The PDK used here is IHP SG13G2 with a modified .lib file: the timing, capacitance and power values were changed, while the .lef, .gds and wire RC files are unchanged. All results below are for the modified .lib, and differ from what the original PDK gives.

`src/rtl/fmdll_delay_ctrl_if.sv`:
```
// Phase-decision input and delay-line control/status bundle for the FMDLL loop filter.
interface fmdll_delay_ctrl_if #(
  parameter int unsigned CODE_W = 6
);
  logic [1:0]        Sel;
  logic              DIV_M;
  logic [CODE_W-1:0] Ctrl_code;
  logic [CODE_W-1:0] Step;
  logic [1:0]        State;
  logic              Lock;
  logic              Sat;
  logic              Upd;

  // Upstream controller / stimulus side
  modport master (
    output Sel, DIV_M,
    input  Ctrl_code, Step, State, Lock, Sat, Upd
  );

  // Loop-filter side
  modport slave (
    input  Sel, DIV_M,
    output Ctrl_code, Step, State, Lock, Sat, Upd
  );
endinterface

```
`src/rtl/fmdll_delay_ctrl.sv`:
```
// FMDLL loop filter: binary-search acquisition of the delay-line code, then
// single-step tracking with lock qualification and run-length unlock.
module fmdll_delay_ctrl #(
  parameter int unsigned CODE_W     = 6,
  parameter int unsigned INIT_CODE  = 32,
  parameter int unsigned INIT_STEP  = 8,
  parameter int unsigned LOCK_CNT   = 4,
  parameter int unsigned UNLOCK_RUN = 3
) (
  input  logic                clk_ext,
  input  logic                rst_n,
  fmdll_delay_ctrl_if.slave   ctrl_if
);

  localparam int unsigned TRK_W = $clog2(LOCK_CNT + 1);
  localparam int unsigned RUN_W = $clog2(UNLOCK_RUN + 1);

  typedef enum logic [1:0] {
    ST_ACQ   = 2'b00,
    ST_TRACK = 2'b01,
    ST_LOCK  = 2'b10
  } state_e;

  typedef enum logic [1:0] {
    DIR_NONE = 2'b00,
    DIR_UP   = 2'b01,
    DIR_DN   = 2'b10
  } dir_e;

  logic              div_m_q;
  logic [CODE_W-1:0] code_q;
  logic [CODE_W-1:0] step_q;
  state_e            state_q;
  logic              lock_q;
  logic              upd_q;
  dir_e              last_dir_q;
  logic [TRK_W-1:0]  trk_cnt_q;
  logic [RUN_W-1:0]  run_cnt_q;

  logic              evt_c;
  dir_e              move_dir_c;
  logic [CODE_W:0]   sum_c;
  logic [CODE_W:0]   diff_c;
  logic [CODE_W-1:0] moved_code_c;
  logic              reversal_c;
  logic [TRK_W-1:0]  trk_inc_c;
  logic [RUN_W-1:0]  run_next_c;

  // Rising edge of DIV_M; the registered copy resets high so a level present at reset release is not an event
  assign evt_c = ctrl_io_divm();

  function automatic logic ctrl_io_divm();
    return ctrl_if.DIV_M & ~div_m_q;
  endfunction

  // Decode the decision, compute the clamped move and direction/counter lookahead
  always_comb begin
    move_dir_c   = DIR_NONE;
    sum_c        = {1'b0, code_q} + {1'b0, step_q};
    diff_c       = {1'b0, code_q} - {1'b0, step_q};
    moved_code_c = code_q;
    reversal_c   = 1'b0;
    trk_inc_c    = trk_cnt_q + TRK_W'(1);
    run_next_c   = '0;

    if (ctrl_if.Sel == 2'b01) begin
      move_dir_c = DIR_UP;
    end else if (ctrl_if.Sel == 2'b10) begin
      move_dir_c = DIR_DN;
    end

    // Carry out means past max, borrow out means below zero
    if (move_dir_c == DIR_UP) begin
      moved_code_c = sum_c[CODE_W] ? '1 : sum_c[CODE_W-1:0];
    end else if (move_dir_c == DIR_DN) begin
      moved_code_c = diff_c[CODE_W] ? '0 : diff_c[CODE_W-1:0];
    end

    reversal_c = (move_dir_c != DIR_NONE) && (last_dir_q != DIR_NONE) &&
                 (move_dir_c != last_dir_q);

    if (reversal_c) begin
      run_next_c = RUN_W'(1);
    end else if (move_dir_c != DIR_NONE) begin
      run_next_c = run_cnt_q + RUN_W'(1);
    end
  end

  // Loop state machine: all control state advances only on an update event
  always_ff @(posedge clk_ext or negedge rst_n) begin
    if (!rst_n) begin
      div_m_q    <= 1'b1;
      code_q     <= CODE_W'(INIT_CODE);
      step_q     <= CODE_W'(INIT_STEP);
      state_q    <= ST_ACQ;
      lock_q     <= 1'b0;
      upd_q      <= 1'b0;
      last_dir_q <= DIR_NONE;
      trk_cnt_q  <= '0;
      run_cnt_q  <= '0;
    end else begin
      div_m_q <= ctrl_if.DIV_M;
      upd_q   <= evt_c;
      if (evt_c) begin
        code_q <= moved_code_c;
        if (move_dir_c != DIR_NONE) begin
          last_dir_q <= move_dir_c;
        end
        unique case (state_q)
          ST_ACQ: begin
            if (reversal_c) begin
              if (step_q > CODE_W'(1)) begin
                step_q <= step_q >> 1;
              end else begin
                state_q   <= ST_TRACK;
                trk_cnt_q <= '0;
              end
            end
          end
          ST_TRACK: begin
            if (reversal_c || (move_dir_c == DIR_NONE)) begin
              if (trk_inc_c == TRK_W'(LOCK_CNT)) begin
                state_q   <= ST_LOCK;
                lock_q    <= 1'b1;
                run_cnt_q <= '0;
                trk_cnt_q <= '0;
              end else begin
                trk_cnt_q <= trk_inc_c;
              end
            end else begin
              trk_cnt_q <= '0;
            end
          end
          ST_LOCK: begin
            if (run_next_c == RUN_W'(UNLOCK_RUN)) begin
              // Drift in one direction means the loop lost lock; restart the search from here
              state_q    <= ST_ACQ;
              lock_q     <= 1'b0;
              step_q     <= CODE_W'(INIT_STEP);
              last_dir_q <= DIR_NONE;
              run_cnt_q  <= '0;
            end else begin
              run_cnt_q <= run_next_c;
            end
          end
          default: begin
            state_q <= ST_ACQ;
          end
        endcase
      end
    end
  end

  // Status outputs; saturation is decoded straight from the code register
  assign ctrl_if.Ctrl_code = code_q;
  assign ctrl_if.Step      = step_q;
  assign ctrl_if.State     = state_q;
  assign ctrl_if.Lock      = lock_q;
  assign ctrl_if.Upd       = upd_q;
  assign ctrl_if.Sat       = (code_q == '0) || (code_q == '1);

endmodule

```
`src/flat_wrapper.sv`:
```
// flat-port wrapper written by rule: the top's interface ports become plain ports
module fmdll_delay_ctrl_flat 
#(
  parameter int unsigned CODE_W     = 6,
  parameter int unsigned INIT_CODE  = 32,
  parameter int unsigned INIT_STEP  = 8,
  parameter int unsigned LOCK_CNT   = 4,
  parameter int unsigned UNLOCK_RUN = 3
)
  (clk_ext, rst_n, ctrl_if_Sel, ctrl_if_DIV_M, ctrl_if_Ctrl_code, ctrl_if_Step, ctrl_if_State, ctrl_if_Lock, ctrl_if_Sat, ctrl_if_Upd);
  fmdll_delay_ctrl_if #(.CODE_W(CODE_W)) ctrl_if_i ();
  input  logic clk_ext;
  input  logic rst_n;
  input wire logic [$bits(ctrl_if_i.Sel)-1:0] ctrl_if_Sel;
  input wire logic [$bits(ctrl_if_i.DIV_M)-1:0] ctrl_if_DIV_M;
  output wire logic [$bits(ctrl_if_i.Ctrl_code)-1:0] ctrl_if_Ctrl_code;
  output wire logic [$bits(ctrl_if_i.Step)-1:0] ctrl_if_Step;
  output wire logic [$bits(ctrl_if_i.State)-1:0] ctrl_if_State;
  output wire logic [$bits(ctrl_if_i.Lock)-1:0] ctrl_if_Lock;
  output wire logic [$bits(ctrl_if_i.Sat)-1:0] ctrl_if_Sat;
  output wire logic [$bits(ctrl_if_i.Upd)-1:0] ctrl_if_Upd;
  assign ctrl_if_i.Sel = ctrl_if_Sel;
  assign ctrl_if_i.DIV_M = ctrl_if_DIV_M;
  assign ctrl_if_Ctrl_code = ctrl_if_i.Ctrl_code;
  assign ctrl_if_Step = ctrl_if_i.Step;
  assign ctrl_if_State = ctrl_if_i.State;
  assign ctrl_if_Lock = ctrl_if_i.Lock;
  assign ctrl_if_Sat = ctrl_if_i.Sat;
  assign ctrl_if_Upd = ctrl_if_i.Upd;
  fmdll_delay_ctrl #(.CODE_W(CODE_W), .INIT_CODE(INIT_CODE), .INIT_STEP(INIT_STEP), .LOCK_CNT(LOCK_CNT), .UNLOCK_RUN(UNLOCK_RUN)) u_core (.clk_ext(clk_ext), .rst_n(rst_n), .ctrl_if(ctrl_if_i));
endmodule
```
`config.mk`:
```
export PLATFORM = ihp-sg13g2
export DESIGN_NAME = fmdll_delay_ctrl_flat
export DESIGN_NICKNAME = d
export VERILOG_FILES = /design/src/rtl/fmdll_delay_ctrl_if.sv /design/src/rtl/fmdll_delay_ctrl.sv /design/src/flat_wrapper.sv
export SDC_FILE = /design/constraint.sdc
export NUM_CORES = 1
export LEC_CHECK = 0
export ABC_AREA = 1
export BUFFER_PORTS_ARGS = -buffer_cell sg13g2_buf_4
export CORE_ASPECT_RATIO = 1.1
export CORE_MARGIN = 35
export CORE_UTILIZATION = 40
export CTS_CLUSTER_SIZE = 7
export DETAILED_ROUTE_END_ITERATION = 8
export LIB_FILES = /design/modified/sg13g2_stdcell_typ_1p20V_25C.lib
export SLEW_MARGIN = 20
export SYNTH_ARGS = -nofsm -noshare
export SYNTH_HDL_FRONTEND = slang
export SYNTH_SLANG_ARGS = --single-unit
```
`constraint.sdc`:
```
create_clock -name clk_ext -period 1.1 [get_ports clk_ext]
set_clock_uncertainty 0.2 [all_clocks]
set_input_delay 0 -clock clk_ext [delete_from_list [all_inputs] [get_ports clk_ext]]
set_output_delay 0 -clock clk_ext [all_outputs]
set_load 0.005 [all_outputs]
```
`ihp-sg13g2_excerpts/config.mk`:
```
# Some lines of ihp-sg13g2/config.mk
# The design's config.mk overrides what is set with ?=.
export DONT_USE_CELLS += \
sg13g2_lgcp_1 \
sg13g2_sighold \
sg13g2_slgcp_1 \
sg13g2_dfrbp_2
export CORE_MARGIN ?= 17.5
export PLACE_DENSITY ?= 0.65
export MIN_ROUTING_LAYER    ?= Metal2
export MAX_ROUTING_LAYER    ?= Metal5
```
`ihp-sg13g2_excerpts/tech.lef`:
```
# Some lines of ihp-sg13g2/lef/sg13g2_tech.lef
LAYER Metal2
  TYPE ROUTING ;
  DIRECTION VERTICAL ;
  PITCH 0.48 ;
  WIDTH 0.20 ;
END Metal2
LAYER Metal3
  TYPE ROUTING ;
  DIRECTION HORIZONTAL ;
  PITCH 0.42 ;
  WIDTH 0.20 ;
END Metal3
LAYER Metal4
  TYPE ROUTING ;
  DIRECTION VERTICAL ;
  PITCH 0.48 ;
  WIDTH 0.20 ;
END Metal4
LAYER Metal5
  TYPE ROUTING ;
  DIRECTION HORIZONTAL ;
  PITCH 0.42 ;
  WIDTH 0.20 ;
END Metal5
# Some lines of ihp-sg13g2/lef/sg13g2_stdcell.lef
SITE CoreSite
  CLASS CORE ;
  SIZE 0.48 BY 3.78 ;
END CoreSite
```
`ihp-sg13g2_excerpts/setRC.tcl`:
```
# Some lines of ihp-sg13g2/setRC.tcl
# Resistance in kohm and capacitance in pF, per um of wire. Final timing uses extracted values instead.
set_layer_rc -layer Metal2 -resistance 2.53519E-03 -capacitance 1.69121E-04
set_layer_rc -layer Metal3 -resistance 1.54329E-03 -capacitance 1.82832E-04
set_layer_rc -layer Metal4 -resistance 6.31424E-04 -capacitance 1.66454E-04
set_layer_rc -layer Metal5 -resistance 6.84051E-04 -capacitance 8.57431E-05
set_wire_rc -signal -resistance 2.07259E-03 -capacitance 1.73072E-04
set_wire_rc -clock -resistance 2.48603E-03 -capacitance 1.44812E-04
```
`ihp-sg13g2_excerpts/modified/cells.lib`:
```
/* modified .lib (not the original values) */
/* Excerpt of the modified library that the flow read. Cells: for some kinds of gate, the type with
   the most total area after synthesis of the first run. Some cells of the worst setup path after
   layout of the first run are included. Some of that path's arcs have their delay table, with only
   the index points near the path's slews and loads. Further tables are examples, with their first
   few index points only. Everything else is left out. */
/* /design/modified/sg13g2_stdcell_typ_1p20V_25C.lib (modified) */
library (sg13g2_stdcell_typ_1p20V_25C) {
  delay_model : table_lookup;
  capacitive_load_unit (1,pf);
  leakage_power_unit : "1pW";
  time_unit : "1ns";
  voltage_unit : "1V";
  nom_voltage : 1.2;
  power_lut_template (POWER_7x7ds1) {
    variable_1 : input_transition_time;
    variable_2 : total_output_net_capacitance;
  }
  lu_table_template (TIMING_DELAY_7x7ds1) {
    variable_1 : input_net_transition;
    variable_2 : total_output_net_capacitance;
  }
  power_lut_template (passive_POWER_7x1ds1) {
    variable_1 : input_transition_time;
  }
  cell (sg13g2_a21oi_1) {
    area : 9.072;
    cell_leakage_power : 145.386;
    pin (Y) {
      direction : "output";
      function : "!((A1*A2)+B1)";
      max_capacitance : 0.3;
      timing () {
        related_pin : "A1";
        timing_sense : negative_unate;
        timing_type : combinational;
        cell_rise (TIMING_DELAY_7x7ds1) {
          index_1 ("0.0186, 0.0966, 0.174");
          index_2 ("0.001, 0.0234, 0.039");
          values ( \
            "0.0318989, 0.121518, 0.18274", \
            "0.0494005, 0.14359, 0.205101", \
            "0.0589809, 0.162147, 0.224441" \
          );
        }
      }
    }
    pin (A1) {
      direction : "input";
      capacitance : 0.0030742;
    }
    pin (A2) {
      direction : "input";
      capacitance : 0.00311048;
    }
    pin (B1) {
      direction : "input";
      capacitance : 0.00293586;
    }
  }
  cell (sg13g2_buf_1) {
    area : 7.2576;
    cell_leakage_power : 191.952;
    pin (X) {
      direction : "output";
      function : "A";
      max_capacitance : 0.3;
    }
    pin (A) {
      direction : "input";
      capacitance : 0.00264817;
    }
  }
  cell (sg13g2_dfrbpq_1) {
    area : 48.9888;
    cell_leakage_power : 490.095;
    pin (Q) {
      direction : "output";
      function : "IQ";
      max_capacitance : 0.3;
      timing () {
        related_pin : "CLK";
        timing_sense : non_unate;
        timing_type : rising_edge;
        cell_rise (TIMING_DELAY_7x7ds1) {
          index_1 ("0.0186, 0.0966, 0.174");
          index_2 ("0.001, 0.0234");
          values ( \
            "0.0890978, 0.126287", \
            "0.110513, 0.14803", \
            "0.125145, 0.162593" \
          );
        }
      }
    }
    pin (CLK) {
      direction : "input";
      capacitance : 0.00304665;
      internal_power () {
        rise_power (passive_POWER_7x1ds1) {
          index_1 ("0.0186, 0.0966");
          values ( \
            "0.0169016, 0.0163106" \
          );
        }
      }
    }
    pin (D) {
      direction : "input";
      capacitance : 0.00156158;
    }
    pin (RESET_B) {
      direction : "input";
      capacitance : 0.00559533;
    }
    ff (IQ,IQN) {
      clear : "RESET_B'";
      clocked_on : "CLK";
      next_state : "D";
    }
  }
  cell (sg13g2_dlygate4sd3_1) {
    area : 16.3296;
    pin (X) {
      direction : "output";
      function : "A";
      max_capacitance : 0.3;
      timing () {
        related_pin : "A";
        timing_sense : positive_unate;
        timing_type : combinational;
        cell_rise (TIMING_DELAY_7x7ds1) {
          index_1 ("0.0186, 0.0966, 0.174");
          index_2 ("0.001, 0.0234");
          values ( \
            "0.238085, 0.291839", \
            "0.266112, 0.319892", \
            "0.286815, 0.340538" \
          );
        }
      }
    }
    pin (A) {
      direction : "input";
      capacitance : 0.00175705;
    }
  }
  cell (sg13g2_inv_1) {
    area : 5.4432;
    cell_leakage_power : 94.5048;
    pin (Y) {
      direction : "output";
      function : "!(A)";
      max_capacitance : 0.3;
      timing () {
        related_pin : "A";
        timing_sense : negative_unate;
        timing_type : combinational;
        cell_rise (TIMING_DELAY_7x7ds1) {
          index_1 ("0.0186, 0.0966");
          index_2 ("0.001, 0.0234");
          values ( \
            "0.0211816, 0.0874438", \
            "0.0410284, 0.1312" \
          );
        }
      }
      internal_power () {
        related_pin : "A";
        rise_power (POWER_7x7ds1) {
          index_1 ("0.0186, 0.0966, 0.174");
          index_2 ("0.001, 0.0234, 0.039");
          values ( \
            "0.00253568, 0.00326073, 0.00325076", \
            "0.00253493, 0.00285712, 0.00298514", \
            "0.00284134, 0.0027641, 0.00284144" \
          );
        }
      }
    }
    pin (A) {
      direction : "input";
      capacitance : 0.00326889;
    }
  }
  cell (sg13g2_nand2_1) {
    area : 7.2576;
    cell_leakage_power : 127.556;
    pin (Y) {
      direction : "output";
      function : "!(A*B)";
      max_capacitance : 0.3;
      timing () {
        related_pin : "A";
        timing_sense : negative_unate;
        timing_type : combinational;
        cell_fall (TIMING_DELAY_7x7ds1) {
          index_1 ("0.0186, 0.0966");
          index_2 ("0.0234, 0.039");
          values ( \
            "0.105521, 0.159701", \
            "0.140759, 0.19565" \
          );
        }
      }
    }
    pin (A) {
      direction : "input";
      capacitance : 0.00279935;
    }
    pin (B) {
      direction : "input";
      capacitance : 0.00288878;
    }
  }
  cell (sg13g2_nor2_1) {
    area : 7.2576;
    cell_leakage_power : 72.9727;
    pin (Y) {
      direction : "output";
      function : "!(A+B)";
      max_capacitance : 0.3;
      timing () {
        related_pin : "B";
        timing_sense : negative_unate;
        timing_type : combinational;
        cell_fall (TIMING_DELAY_7x7ds1) {
          index_1 ("0.0186, 0.0966");
          index_2 ("0.001, 0.0234");
          values ( \
            "0.0153571, 0.0516184", \
            "0.0302375, 0.0838467" \
          );
        }
      }
      internal_power () {
        related_pin : "B";
        rise_power (POWER_7x7ds1) {
          index_1 ("0.0186, 0.0966");
          index_2 ("0.001, 0.0234");
          values ( \
            "0.00334937, 0.00397583", \
            "0.00322429, 0.00359603" \
          );
        }
      }
    }
    pin (A) {
      direction : "input";
      capacitance : 0.00270621;
    }
    pin (B) {
      direction : "input";
      capacitance : 0.00259796;
    }
  }
  cell (sg13g2_nor2b_1) {
    area : 9.072;
    pin (Y) {
      direction : "output";
      function : "!(A+!B_N)";
      max_capacitance : 0.3;
      timing () {
        related_pin : "A";
        timing_sense : negative_unate;
        timing_type : combinational;
        cell_rise (TIMING_DELAY_7x7ds1) {
          index_1 ("0.0186, 0.0966, 0.174");
          index_2 ("0.001, 0.0234");
          values ( \
            "0.0247254, 0.117662", \
            "0.0407779, 0.142352", \
            "0.0494314, 0.165761" \
          );
        }
      }
    }
    pin (A) {
      direction : "input";
      capacitance : 0.0026019;
    }
    pin (B_N) {
      direction : "input";
      capacitance : 0.00201668;
    }
  }
  cell (sg13g2_nor3_1) {
    area : 9.072;
    pin (Y) {
      direction : "output";
      function : "!(A+B+C)";
      max_capacitance : 0.3;
      timing () {
        related_pin : "B";
        timing_sense : negative_unate;
        timing_type : combinational;
        cell_rise (TIMING_DELAY_7x7ds1) {
          index_1 ("0.0186, 0.0966, 0.174");
          index_2 ("0.001, 0.0234, 0.039");
          values ( \
            "0.0499302, 0.189115, 0.28485", \
            "0.067538, 0.209226, 0.305218", \
            "0.0786961, 0.227593, 0.323642" \
          );
        }
      }
    }
    pin (A) {
      direction : "input";
      capacitance : 0.00267977;
    }
    pin (B) {
      direction : "input";
      capacitance : 0.00268981;
    }
    pin (C) {
      direction : "input";
      capacitance : 0.0025799;
    }
  }
  cell (sg13g2_o21ai_1) {
    area : 9.072;
    cell_leakage_power : 184.894;
    pin (Y) {
      direction : "output";
      function : "!((A1+A2)*B1)";
      max_capacitance : 0.3;
      timing () {
        related_pin : "A1";
        timing_sense : negative_unate;
        timing_type : combinational;
        cell_rise (TIMING_DELAY_7x7ds1) {
          index_1 ("0.0186, 0.0966");
          index_2 ("0.001, 0.0234, 0.039");
          values ( \
            "0.0681783, 0.2281, 0.337604", \
            "0.0972553, 0.261153, 0.370945" \
          );
        }
      }
    }
    pin (A1) {
      direction : "input";
      capacitance : 0.0032704;
    }
    pin (A2) {
      direction : "input";
      capacitance : 0.00324038;
    }
    pin (B1) {
      direction : "input";
      capacitance : 0.00311334;
    }
  }
  cell (sg13g2_or2_1) {
    area : 9.072;
    cell_leakage_power : 113.746;
    pin (X) {
      direction : "output";
      function : "(A+B)";
      max_capacitance : 0.3;
      timing () {
        related_pin : "A";
        timing_sense : positive_unate;
        timing_type : combinational;
        cell_rise (TIMING_DELAY_7x7ds1) {
          index_1 ("0.0186, 0.0966, 0.174");
          index_2 ("0.001, 0.0234");
          values ( \
            "0.0332564, 0.0721812", \
            "0.0551829, 0.0944165", \
            "0.0693232, 0.10907" \
          );
        }
      }
    }
    pin (A) {
      direction : "input";
      capacitance : 0.00301187;
    }
    pin (B) {
      direction : "input";
      capacitance : 0.00280249;
    }
  }
  cell (sg13g2_tielo) {
    area : 7.2576;
    cell_leakage_power : 87.929;
    pin (L_LO) {
      direction : "output";
      function : "0";
    }
  }
  cell (sg13g2_xor2_1) {
    area : 14.5152;
    cell_leakage_power : 310.493;
    pin (X) {
      direction : "output";
      function : "(A^B)";
      max_capacitance : 0.3;
      timing () {
        related_pin : "A";
        timing_sense : non_unate;
        timing_type : combinational;
        cell_rise (TIMING_DELAY_7x7ds1) {
          index_1 ("0.0186, 0.0966");
          index_2 ("0.001, 0.0234");
          values ( \
            "0.0546154, 0.17732", \
            "0.0812258, 0.208103" \
          );
        }
      }
    }
    pin (A) {
      direction : "input";
      capacitance : 0.0074114;
    }
    pin (B) {
      direction : "input";
      capacitance : 0.00662494;
    }
  }
}
```
# results with the modified .lib
== Word level (Yosys, flattened, before mapping) ==
Index checks and enable logic that the tools add are counted.
Storage, ports and cells
  bits in registers: 24
  input port bits: 5
  word-level logic and storage cells: 85
Operators by class
  add/subtract/negate cells: 4
  order comparisons: 1
  eq/ne operators: 16
  mux-type cells: 34
  bitwise operators: 2
  reductions and logical operators: 19
Operator list (number)
  two-way mux 6 bit: 7
  two-way mux 2 bit: 15
  two-way mux 3 bit: 4
  one-hot mux 6 bit (2 select lines): 1
  nonzero test 2 bit: 6
  != test 2 x 1 -> 1 bit (second input constant): 5
  AND reduction 5 bit: 2
  equality test 2 bit (second input constant): 4
  AND reduction 4 bit: 2
  adder 6 x 6 -> 7 bit: 1
  subtractor 6 x 6 -> 7 bit: 1
  equality test 2 x 1 -> 1 bit (second input constant): 3
  equality test 6 bit (second input constant): 1
  > comparator 6 x 1 -> 1 bit (second input constant): 1
  zero test 6 bit: 1
  one-hot mux 2 bit (3 select lines): 1
  one-hot mux 3 bit (2 select lines): 1
  AND reduction 6 bit: 1
  zero test 2 bit: 2
  one-hot mux 2 bit (2 select lines): 1
  adder 3 x 1 -> 3 bit (second input constant): 1
  equality test 3 bit (second input constant): 1
  two-way mux 1 bit: 3
  adder 2 x 1 -> 2 bit (second input constant): 1
  8 further kinds: 10

== Logic depth before layout (Yosys ltp) ==
Gate-level depths: netlist of the first run.
  depth after elaboration: 10
  mapped depth: 13

== Worst setup path before layout of the first run ==
No wires, ideal clock.
  path kind: register -> register
  from: register u_core.code_q[0] (netlist: u_core.ctrl_if.Ctrl_code[0])
  to: register u_core.code_q[2] (netlist: u_core.ctrl_if.Ctrl_code[2])
  library setup time: 0.069 ns
  data arrival time: 0.639 ns
  required time: 0.831 ns
  path slack: 0.192 ns
  cell stages (with the launch flop): 13
  buffers on the path: 0
  cells stage by stage: dfrbpq_1 inv_1 nor2_1 a21oi_1 nor2_1 nor2_1 nor2_1 nor2_1 nor3_1 nor2_1 nand2b_1 nor2_1 a21oi_1
Between the ends
  word-level cells in the longest chain between the ends: 4
RTL lines
  start, declared: line fmdll_delay_ctrl.sv:31  | logic [CODE_W-1:0] code_q;
  start signal, assigned: line fmdll_delay_ctrl.sv:93  | code_q <= CODE_W'(INIT_CODE);
  start signal, assigned: line fmdll_delay_ctrl.sv:105  | code_q <= moved_code_c;
  subtractor 6 x 6 -> 7 bit: line fmdll_delay_ctrl.sv:60  | diff_c = {1'b0, code_q} - {1'b0, step_q};
  two-way mux 6 bit: line fmdll_delay_ctrl.sv:76  | moved_code_c = diff_c[CODE_W] ? '0 : diff_c[CODE_W-1:0];
  two-way mux 6 bit: line fmdll_delay_ctrl.sv:75  | end else if (move_dir_c == DIR_DN) begin
  two-way mux 6 bit *: line fmdll_delay_ctrl.sv:73  | if (move_dir_c == DIR_UP) begin
Every way passes the cells marked *; elsewhere a longest branch is shown, timed or not. The select of a mux whose other input is x is not followed.
A chain may end at the register's enable or synchronous reset.

== Worst setup path in the final report of the first run ==
  from: input ctrl_if_DIV_M
  to: register u_core.last_dir_q[1]
Between the ends
  word-level cells in the longest chain between the ends: 1
RTL lines
  start, declared: line flat_wrapper.sv:15  | input wire logic [$bits(ctrl_if_i.DIV_M)-1:0] ctrl_if_DIV_M;
  AND 1 bit: line fmdll_delay_ctrl.sv:53  | return ctrl_if.DIV_M & ~div_m_q;
  end signal, assigned: line fmdll_delay_ctrl.sv:107  | last_dir_q <= move_dir_c;
  end, declared: line fmdll_delay_ctrl.sv:36  | dir_e last_dir_q;
Every way passes these cells.

== The excerpt's cells in the synthesized netlist of the first run ==
Instances and area
  dfrbpq_1: number 22, area of all instances 1077.8 sq um
  nor2_1: number 36, area of all instances 261.3 sq um
  inv_1: number 28, area of all instances 152.4 sq um
  a21oi_1: number 16, area of all instances 145.2 sq um
  nand2_1: number 20, area of all instances 145.2 sq um
  nor2b_1: number 14, area of all instances 127.0 sq um
  nor3_1: number 14, area of all instances 127.0 sq um
  o21ai_1: number 9, area of all instances 81.6 sq um
  xor2_1: number 3, area of all instances 43.5 sq um
  buf_1: number 2, area of all instances 14.5 sq um
  or2_1: number 1, area of all instances 9.1 sq um
  tielo: number 1, area of all instances 7.3 sq um
  other types (11): number 27, area of all instances 277.5 sq um
  total: number 193, area of all instances 2469.3 sq um

== Cell delays on the worst setup path of the routed design of the first run ==
With extracted wires. A load is pins plus wire; the timer also models wire resistance, so a delay can differ from the table's value at that load.
Start of the path
  path kind: input -> register
  arrival at the input port: 0.0000 ns
Arcs
  dlygate4sd3_1: arc A->X, edges rise->rise, input wire delay 0.0000 ns, input slew 0.0001 ns, fanout 1, load capacitance 0.0053 pF, arc delay 0.2416 ns, arrival at the output 0.2417 ns
  buf_4: arc A->X, edges rise->rise, input wire delay 0.0000 ns, input slew 0.0292 ns, fanout 2, load capacitance 0.0081 pF, arc delay 0.0568 ns, arrival at the output 0.2986 ns
  nand2_1: arc A->Y, edges rise->fall, input wire delay 0.0001 ns, input slew 0.0180 ns, fanout 6, load capacitance 0.0333 pF, arc delay 0.1392 ns, arrival at the output 0.4378 ns
  nor2b_1: arc A->Y, edges fall->rise, input wire delay 0.0010 ns, input slew 0.1647 ns, fanout 2, load capacitance 0.0074 pF, arc delay 0.0811 ns, arrival at the output 0.5199 ns
  dlygate4sd3_1: arc A->X, edges rise->rise, input wire delay 0.0001 ns, input slew 0.0691 ns, fanout 3, load capacitance 0.0143 pF, arc delay 0.2880 ns, arrival at the output 0.8079 ns
  nor2_1: arc B->Y, edges rise->fall, input wire delay 0.0002 ns, input slew 0.0527 ns, fanout 1, load capacitance 0.0034 pF, arc delay 0.0266 ns, arrival at the output 0.8347 ns
  nor3_1: arc B->Y, edges fall->rise, input wire delay 0.0000 ns, input slew 0.0170 ns, fanout 1, load capacitance 0.0030 pF, arc delay 0.0621 ns, arrival at the output 0.8968 ns
End of the path
  data arrival time: 0.8969 ns
  required time: 0.9578 ns
  path slack: 0.0610 ns

# results with the modified .lib
==> results of run 1 <==
==> sequential cells by signal, summed over array words and instances, names as in the netlist <==
name,flops
u_core.ctrl_if.Lock,1
u_core.run_cnt_q,2
u_core.div_m_q,1
u_core.last_dir_q,2
u_core.trk_cnt_q,3
u_core.ctrl_if.Ctrl_code,6
u_core.ctrl_if.State,2
u_core.ctrl_if.Upd,1
u_core.ctrl_if.Step,4
==> power by group through the flow <==
stage | clock [mW] | sequential [mW] | combinational, mW
4_1_cts | 0.428 | 2.50 | 1.83
5_1_grt | 0.461 | 2.54 | 2.05
2_1_floorplan | 0 | 2.47 | 1.13
3_3_place_gp | 0 | 2.52 | 1.70
6_report | 0.417 | 2.50 | 1.86
3_5_place_dp | 0 | 2.52 | 1.70
==> synthesized netlist by cell type <==
cell type,instances
a21o_1,2
nand2_2,3
dfrbpq_1,22
or2_1,1
tielo,1
o21ai_1,9
inv_2,2
nor2_2,4
a221oi_1,1
nand4_1,1
a22oi_1,2
nand2_1,20
nor3_1,14
a21oi_1,16
nand3_1,3
inv_1,28
buf_1,2
inv_4,1
nand2b_1,7
nor2b_2,1
nor2b_1,14
nor2_1,36
xor2_1,3
==> placed cells by master, fill, tap and decap left out <==
| cell | count |
|---|---|
| nor3_1 | 13 |
| nand3_1 | 3 |
| a221oi_1 | 1 |
| nand2b_1 | 7 |
| a21o_1 | 2 |
| nor2_2 | 6 |
| xor2_1 | 3 |
| nor2b_1 | 13 |
| nor3_2 | 1 |
| nor2_1 | 34 |
| nand2_2 | 4 |
| a22oi_1 | 2 |
| nand4_1 | 1 |
| o21ai_1 | 9 |
| inv_1 | 29 |
| inv_4 | 1 |
| a21oi_1 | 15 |
| dlygate4sd3_1 | 11 |
| buf_1 | 14 |
| inv_2 | 3 |
| or2_1 | 1 |
| nand2_1 | 19 |
| nor2b_2 | 2 |
| a21oi_2 | 1 |
| buf_4 | 24 |
| dfrbpq_1 | 22 |
| tielo | 2 |
==> worst max-delay path, stage by stage <==
cell and delay [ps]:
dlygate4sd3_1 240, buf_4 60, nand2_1 140, nor2b_1 80, dlygate4sd3_1 290, nor2_1 30, nor3_1 60
==> logic make-up after synthesis <==
| kind of cell | count (synthesis) | share of synthesized area (%) |
|---|---|---|
| buffers and inverters | 33 | 7.789 |
| xor gates and xnor gates | 3 | 1.763 |
| DFF | 22 | 43.65 |
| AOI/OAI and AO/OA | 30 | 11.68 |
| other | 1 | 0.2939 |
| and+or+nand+nor | 104 | 34.83 |
==> layer usage <==
| metal | global-route usage, % | wire (µm) | share of wire, % |
|---|---|---|---|
| Metal5 | 0 | 0 | 0 |
| Metal4 | 0 | 215 | 4.2 |
| Metal2 | 7.429 | 2696 | 53 |
| Metal3 | 5.115 | 2152 | 42 |
==> repair_timing <==
| action | in CTS | in global routing |
|---|---|---|
| hold buffers | 11 | 0 |
| gates resized for setup | 0 | 7 |
| hold endpoints to repair | 35 | 0 |
| setup endpoints to repair | 0 | 12 |
| setup buffers | 0 | 4 |
==> final cells by class <==
type                       count  area, µm²  share of cell area, %
clock buffer                   5      72.58                  2.318
clock inverter                 2      10.89                 0.3476
inverter                      31      179.6                  5.736
multi-input combinational    137       1219                  38.93
sequential                    22       1078                  34.41
tie                            2      14.52                 0.4635
timing repair buffer          44      557.0                  17.79
==> worst paths after layout <==
path | from | end | slack (ps) | depth (start not counted)
max | ctrl_if_DIV_M | u_core.last_dir_q[1] | 60 | 7
min | u_core.run_cnt_q[1] | u_core.run_cnt_q[1] | 0.3 | 2
max reg2reg | u_core.trk_cnt_q[2] | u_core.ctrl_if.State[1] | 60 | 6
min reg2reg | u_core.run_cnt_q[1] | u_core.run_cnt_q[1] | 0.3 | 2
max in group asynchronous | rst_n | u_core.last_dir_q[1] | 460 | 3
min in group asynchronous | rst_n | u_core.run_cnt_q[1] | 40 | 2
==> per-stage QoR <==
step,area [µm²],setup WS [ps]
2_1_floorplan,2477,191.8
3_3_place_gp,2811,19.79
3_5_place_dp,2811,22.62
4_1_cts,3074,13.02
5_1_grt,3132,1.993
6_report,3132,60.96
==> flow_metrics.tcl, run 1 <==
set metrics [dict create \
    rsz0062_at_grt "false" \
    hold_viol_final 0 \
    yosysTopAreaCellShare_pct 43.65 \
    drive_gt1_share_pct 17.28 \
    slew_headroom_pct 93.01 \
    syn_inst 193 \
    status "completed" \
    vias 1341 \
    nNetsFinal 248 \
    worst_pin_slew_ps 175.3 \
    dpl.hpwl_um 3901 \
    fanout_violations 0 \
    dr.pass1.iters 4 \
    intPower_mw 3.621 \
    drc_errors 0 \
    drv_slew 0 \
    netlist_top_cells_area "dfrbpq_1, nor2_1, inv_1" \
    end_kind "flip-flop" \
    io_buffers 19 \
    syn_to_final_growth_pct 26.82 \
    grt_pass1_vias 1281 \
    final_util_pct 53.03 \
    fin_crit_ps 1039 \
    clock-root-buffer "buf_4" \
    ys_seq_area_share_pct 43.65 \
    drt_iter0_markers 106 \
    fin_total_pwr_mw 4.785 \
    ys_types 23 \
    die_area_mm2 0.02209 \
    cts_sinks 22 \
    p_seq_share_pct 52.3 \
    ys_ff_latch 22 \
    final.fill_count 367 \
    clk_pin_slew_ps 30 \
    swShare_pct 24.32 \
    critPathLaunchType "input pin" \
    htreeDepth 2 \
    ir_drop_mv 10.56 \
    finalSetupTns_ps 0 \
    tap_cells 0 \
    hold_path_class "reg -> reg" \
    routed_via_density 5.519 \
    grt_max_degree 8 \
    ioPinCount 22 \
    switching_power_mw 1.164 \
    combPwrFrac_pct 38.9 \
    crit_type "in -> reg" \
    critPathRequiredTime_ps 960 \
    cts_buffer_depth 2 \
    final_cells 243 \
    cts_tree "done" \
    setup_viol 0 \
    num_rows 21 \
    wl_per_cell_um 20.84 \
    syn_area_per_cell_um2 12.79 \
    cts_buffers 5 \
    clock.fmax_ghz 0.9624 \
    drtAntennaViolNets 0 \
    grt_pass1_wl_um 7790 \
    diodes 0 \
    path_max_fanout 6 \
    place_inst 221 \
    yosys.area.top_type "dfrbpq_1" \
    holdWs_ps 0.3100 \
    clk_latency_ps 130 \
    core-area_mm2 0.005906 \
    syn-cell-area_mm2 0.002469 \
    leakage_nw 273.6 \
    routed_wl_um 5065 \
    die_h_um 152.4 \
    antenna_found_initial 0 \
    initial_core_util_pct 41.81 \
    fin_crit_sh_pct 94.46 \
    die_x_um 144.9 \
    cap_violations 0 \
    clkPwrFrac_pct 8.7 \
    power.density_cell_area_mw_per_mm2 1528 \
    arrival_ps 900 \
    ys_warn_count 1 \
    grt_usage_pct 3.076 \
    place_congestion 0.4967 \
    grt-ovfl-total 0 \
]
Power figures use the tool's default switching activity.
==> run 2, diff against run 1 <==
- PLACE_DENSITY_LB_ADDON: default -> 0.3
- clock period: 1.1 -> 1.01 ns (I/O delays scaled with it)
# results with the modified .lib
==> flow_metrics.tcl, run 2 (same netlist as run 1, synthesis figures left out) <==
set metrics [dict create \
    nNetsFinal 253 \
    cts_sinks 22 \
    clock.fmax_ghz 1.072 \
    leakage_nw 266.2 \
    io_buffers 19 \
    tap_cells 0 \
    crit_type "reg -> reg" \
    grt_usage_pct 3.146 \
    clk_pin_slew_ps 30 \
    path_max_fanout 4 \
    slowest_stage "dfrbpq_1" \
    postLayoutCellArea_mm2 0.003186 \
    end_kind "flip-flop" \
    fin_crit_sh_pct 92.32 \
    clk_latency_ps 130 \
    worst_pin_slew_ps 158.1 \
    multiInputGateArea_mm2 0.001246 \
    seqCellArea_mm2 0.001080 \
    cts_setup_buffers 0 \
    antenna_found_initial 0 \
    syn_to_final_growth_pct 29.02 \
    cts_buffer_depth 2 \
    critPathRequiredTime_ps 870 \
    die_h_um 152.4 \
    fanout_violations 0 \
    core-area_mm2 0.005906 \
    hold_path_class "reg -> reg" \
    cts_tree "done" \
    place_congestion 0.4897 \
    routed_via_density 5.419 \
    final.fill_count 373 \
    final_cell_mix "nor2_1, inv_1, buf_4" \
    die_area_mm2 0.02209 \
    cts_buffers 5 \
    ir_drop_mv 17.58 \
    drv_slew 0 \
    setup_viol 0 \
    grt_pass1_vias 1350 \
    finalSetupTns_ps 0 \
    dr.pass1.iters 4 \
    drt_iter0_markers 36 \
    die_x_um 144.9 \
    wl_metal3_um 2080 \
    routed_wl_um 5107 \
    wl_per_cell_um 20.59 \
    num_rows 21 \
    vias 1344 \
    clock-root-buffer "buf_4" \
    grt_max_degree 9 \
    grt-ovfl-total 0 \
    drtAntennaViolNets 0 \
    slowest_delay_ps 120 \
    slew_headroom_pct 93.69 \
    grt_pass1_wl_um 8035 \
    wl_metal2_um 2921 \
    critPathMostFrequentCell "nor2b_2" \
    fin_crit_ps 932.5 \
    arrival_ps 800 \
    final_common_cell "nor2_1" \
    diodes 0 \
    top_layer "Metal4" \
    largest_reg_flops 6 \
    hold_viol_final 0 \
    crit_path_cell_trace "buf_2 -> nand2_1 -> nor2b_2 -> nor2b_1 -> nor2b_2 -> nor2b_2 -> nor2b_2 -> nand2_2 -> nand2_2 -> nor3_1 -> nor2_1 -> nor2b_1" \
    final_util_pct 53.95 \
    critPathLaunchType "flip-flop" \
    cap_violations 0 \
    ioPinCount 22 \
    wl_metal4_um 105 \
    drc_errors 0 \
    power.density_cell_area_mw_per_mm2 1684 \
    htreeDepth 2 \
    placed_area_mm2 0.002883 \
    dpl.hpwl_um 4064 \
    status "completed" \
    initial_core_util_pct 41.81 \
    drive_gt1_share_pct 20.56 \
]
[run 2: changes by cell type in the layout (fill, tap and decap cells not counted), sizes merged]
cell | previous run | this run
dlygate4sd2 | 0 | 2
dlygate4sd3 | 11 | 8
buf | 38 | 44
[run 2: cell type report]
class                      instances  area share, %
clock buffer                       5          2.278
clock inverter                     2         0.3417
inverter                          31          5.638
multi-input combinational        137          39.12
sequential                        22          33.88
tie                                2         0.4556
timing repair buffer              49          18.28
[run 2: repair_timing]
action	CTS	global route
endpoints found under the hold margin	36	0
hold buffers	10	0
endpoints found under the setup margin	5	17
pin swaps	0	1
gates cloned	0	0
gates resized for setup	2	16
[run 2: power by group]
group | switching (mW) | internal (mW)
clock network | 0.206 | 0.237
logic | 0.903 | 1.30
registers | 0.198 | 2.53
[run 2: critical path, delay by kind of cell, from the launching register on]
family                 cells  cell delay (ps)
AND/OR/NAND/NOR           11              460
flip-flops                 1              120
buffers and inverters      1               60
[run 2: final timing paths]
| path | start | to | slack, ps | cells after the start |
|---|---|---|---|---|
| max | u_core.ctrl_if.Ctrl_code[1] | u_core.ctrl_if.Ctrl_code[1] | 80 | 12 |
| min | u_core.trk_cnt_q[0] | u_core.trk_cnt_q[1] | 0.8 | 2 |
| max reg2reg | u_core.ctrl_if.Ctrl_code[1] | u_core.ctrl_if.Ctrl_code[1] | 80 | 12 |
| min reg2reg | u_core.trk_cnt_q[0] | u_core.trk_cnt_q[1] | 0.8 | 2 |
| max in group asynchronous | rst_n | u_core.ctrl_if.Step[0] | 380 | 3 |
| min in group asynchronous | rst_n | u_core.ctrl_if.Lock | 50 | 2 |
[run 2: per-layer routing]
metal / track usage (%) / vias up
Metal5: 0 / -
Metal4: 0 / 0
Metal3: 5.239 / 29
Metal2: 7.587 / 584
Metal1: - / 731
[run 2: metrics by stage]
step	std cells	power (mW)	hold WS, ps	setup slack [ps]
5_1_grt	248	5.685	13.53	-4.110
3_3_place_gp	231	4.677	-109.7	13.36
6_report	248	5.366	0.7892	77.54
3_5_place_dp	231	4.704	-109.6	-16.11
4_1_cts	248	5.320	1.921	7.050
2_1_floorplan	194	3.922	-163.2	101.8
==> run 3, diff against run 2 <==
- RECOVER_POWER: default -> 50
# results with the modified .lib
==> flow_metrics.tcl, run 3 (same netlist as run 1, synthesis figures left out) <==
set metrics [dict create \
    ir_drop_mv 11.73 \
    htreeDepth 2 \
    leakage_nw 263.5 \
    die_area_mm2 0.02209 \
    cts_buffer_depth 2 \
    dpl.hpwl_um 4064 \
    hp-start "u_core.trk_cnt_q[0]" \
    core-area_mm2 0.005906 \
    rr_worst_depth 12 \
    min_path_cells 2 \
    cp_num_buf_inv 1 \
    final_common_cell "nor2_1" \
    status "completed" \
    clock-root-buffer "buf_4" \
    tap_cells 0 \
    grt_max_degree 9 \
    rr_endpoint "u_core.ctrl_if.Ctrl_code[1]" \
    initial_core_util_pct 41.81 \
    final_util_pct 53.82 \
    worst_pin_slew_ps 159.8 \
    power.density_cell_area_mw_per_mm2 1673 \
    routed_via_density 5.440 \
    hold_viol_final 0 \
    syn_to_final_growth_pct 28.73 \
    critPathLaunchType "flip-flop" \
    diodes 0 \
    slew_headroom_pct 93.63 \
    critPathRequiredTime_ps 880 \
    cp_top_family "simple AND/OR/NAND/NOR gates" \
    final_cell_mix "nor2_1, inv_1, dfrbpq_1" \
    cap_violations 0 \
    cts_sinks 22 \
    arrival_ps 800 \
    clk_latency_ps 130 \
    die_x_um 144.9 \
    holdPathEnd "u_core.trk_cnt_q[1]" \
    place_congestion 0.4897 \
    setup_viol 0 \
    nNetsFinal 253 \
    drt_iter0_markers 44 \
    r2r_setup_slack_ps 80 \
    crit_type "reg -> reg" \
    drive_gt1_share_pct 15.73 \
    cts_buffers 5 \
    slowest_delay_ps 120 \
    num_rows 21 \
    crit_path_cell_trace "buf_2 -> nand2_1 -> nor2b_2 -> nor2b_1 -> nor2b_2 -> nor2b_2 -> nor2b_2 -> nand2_2 -> nand2_2 -> nor3_1 -> nor2_1 -> nor2b_1" \
    ioPinCount 22 \
    finalSetupTns_ps 0 \
    wl_per_cell_um 20.78 \
    grt-ovfl-total 0 \
    vias 1349 \
    grt_usage_pct 3.146 \
    path_max_fanout 4 \
    drc_errors 0 \
    clk_pin_slew_ps 30 \
    drtAntennaViolNets 0 \
    cts_tree "done" \
    io_buffers 19 \
    grt_pass1_vias 1350 \
    rsz0062_at_grt "false" \
    fin_crit_sh_pct 92.52 \
    fin_crit_ps 934.4 \
    slowest_stage "dfrbpq_1" \
    end_kind "flip-flop" \
    critPathMostFrequentCell "nor2b_2" \
    drv_slew 0 \
    fanout_violations 0 \
    routed_wl_um 5153 \
    dr.pass1.iters 4 \
    grt_pass1_wl_um 8035 \
    clock.fmax_ghz 1.070 \
    hold_path_class "reg -> reg" \
    antenna_found_initial 0 \
    largest_reg_flops 6 \
    r2r_start "u_core.ctrl_if.Ctrl_code[1]" \
    die_h_um 152.4 \
]
## run 3: cell count changes in the layout (fill, tap and decap cells not counted)
cell	change
buf_4	-12
dlygate4sd2_1	+11
buf_1	+1
## run 3: where the power goes
| group | total [mW] | switching (mW) | internal (mW) |
|---|---|---|---|
| sequential | 2.71 | 0.184 | 2.52 |
| combinational | 2.16 | 0.904 | 1.26 |
| clock | 0.448 | 0.211 | 0.237 |
## run 3: what timing repair did
action | 4_1_cts | 5_1_grt
hold endpoints to repair | 36 | 0
setup endpoints to repair | 5 | 17
gates resized for setup | 2 | 16
hold buffers | 10 | 0
pin swaps | 0 | 1
setup buffers | 0 | 0
## run 3: layer usage
layer	vias to the layer above	global-route usage, %	routed length [µm]
Metal1	730	-	-
Metal2	589	7.587	2914
Metal3	30	5.239	2104
Metal4	0	0	134
Metal5	-	0	0
## run 3: how the worst max path moves through the flow
stage | from | endpoint | slack (ps) | cells after the start
floorplan | u_core.ctrl_if.Ctrl_code[0] | u_core.ctrl_if.Ctrl_code[2] | 100 | 12
detailed placement | u_core.ctrl_if.Step[0] | u_core.ctrl_if.Ctrl_code[4] | -20 | 13
finish | u_core.ctrl_if.Ctrl_code[1] | u_core.ctrl_if.Ctrl_code[1] | 80 | 12
global route | u_core.ctrl_if.Ctrl_code[1] | u_core.ctrl_if.Ctrl_code[1] | 3 | 12
CTS | u_core.ctrl_if.Step[1] | u_core.ctrl_if.Ctrl_code[1] | 7 | 12
global placement | u_core.ctrl_if.Ctrl_code[0] | u_core.ctrl_if.Ctrl_code[4] | 10 | 13
## run 3: stage by stage
step | setup WS, ps | total power, mW | instances | hold WS [ps] | instance area [µm²]
6_report | 75.60 | 5.318 | 248 | 1.456 | 3179
3_5_place_dp | -16.11 | 4.704 | 231 | -109.6 | 2883
4_1_cts | 7.050 | 5.320 | 248 | 1.921 | 3137
2_1_floorplan | 101.8 | 3.922 | 194 | -163.2 | 2477
3_3_place_gp | 13.36 | 4.677 | 231 | -109.7 | 2883
5_1_grt | 2.863 | 5.628 | 248 | 13.53 | 3179
## run 3: area by class of cell
type                    count  area, µm²
clock inverters             2      10.89
inverters                  31      179.6
clock buffers               5      72.58
tie cells                   2      14.52
repair buffers             49      575.2
multi-input cells         137       1246
flip-flops and latches     22       1080
fillers                   374       2727
## run 3: worst min-delay path, stage by stage (launching register included)
cell and delay, ps:
dfrbpq_1 110, nand2_1 40, a22oi_1 30
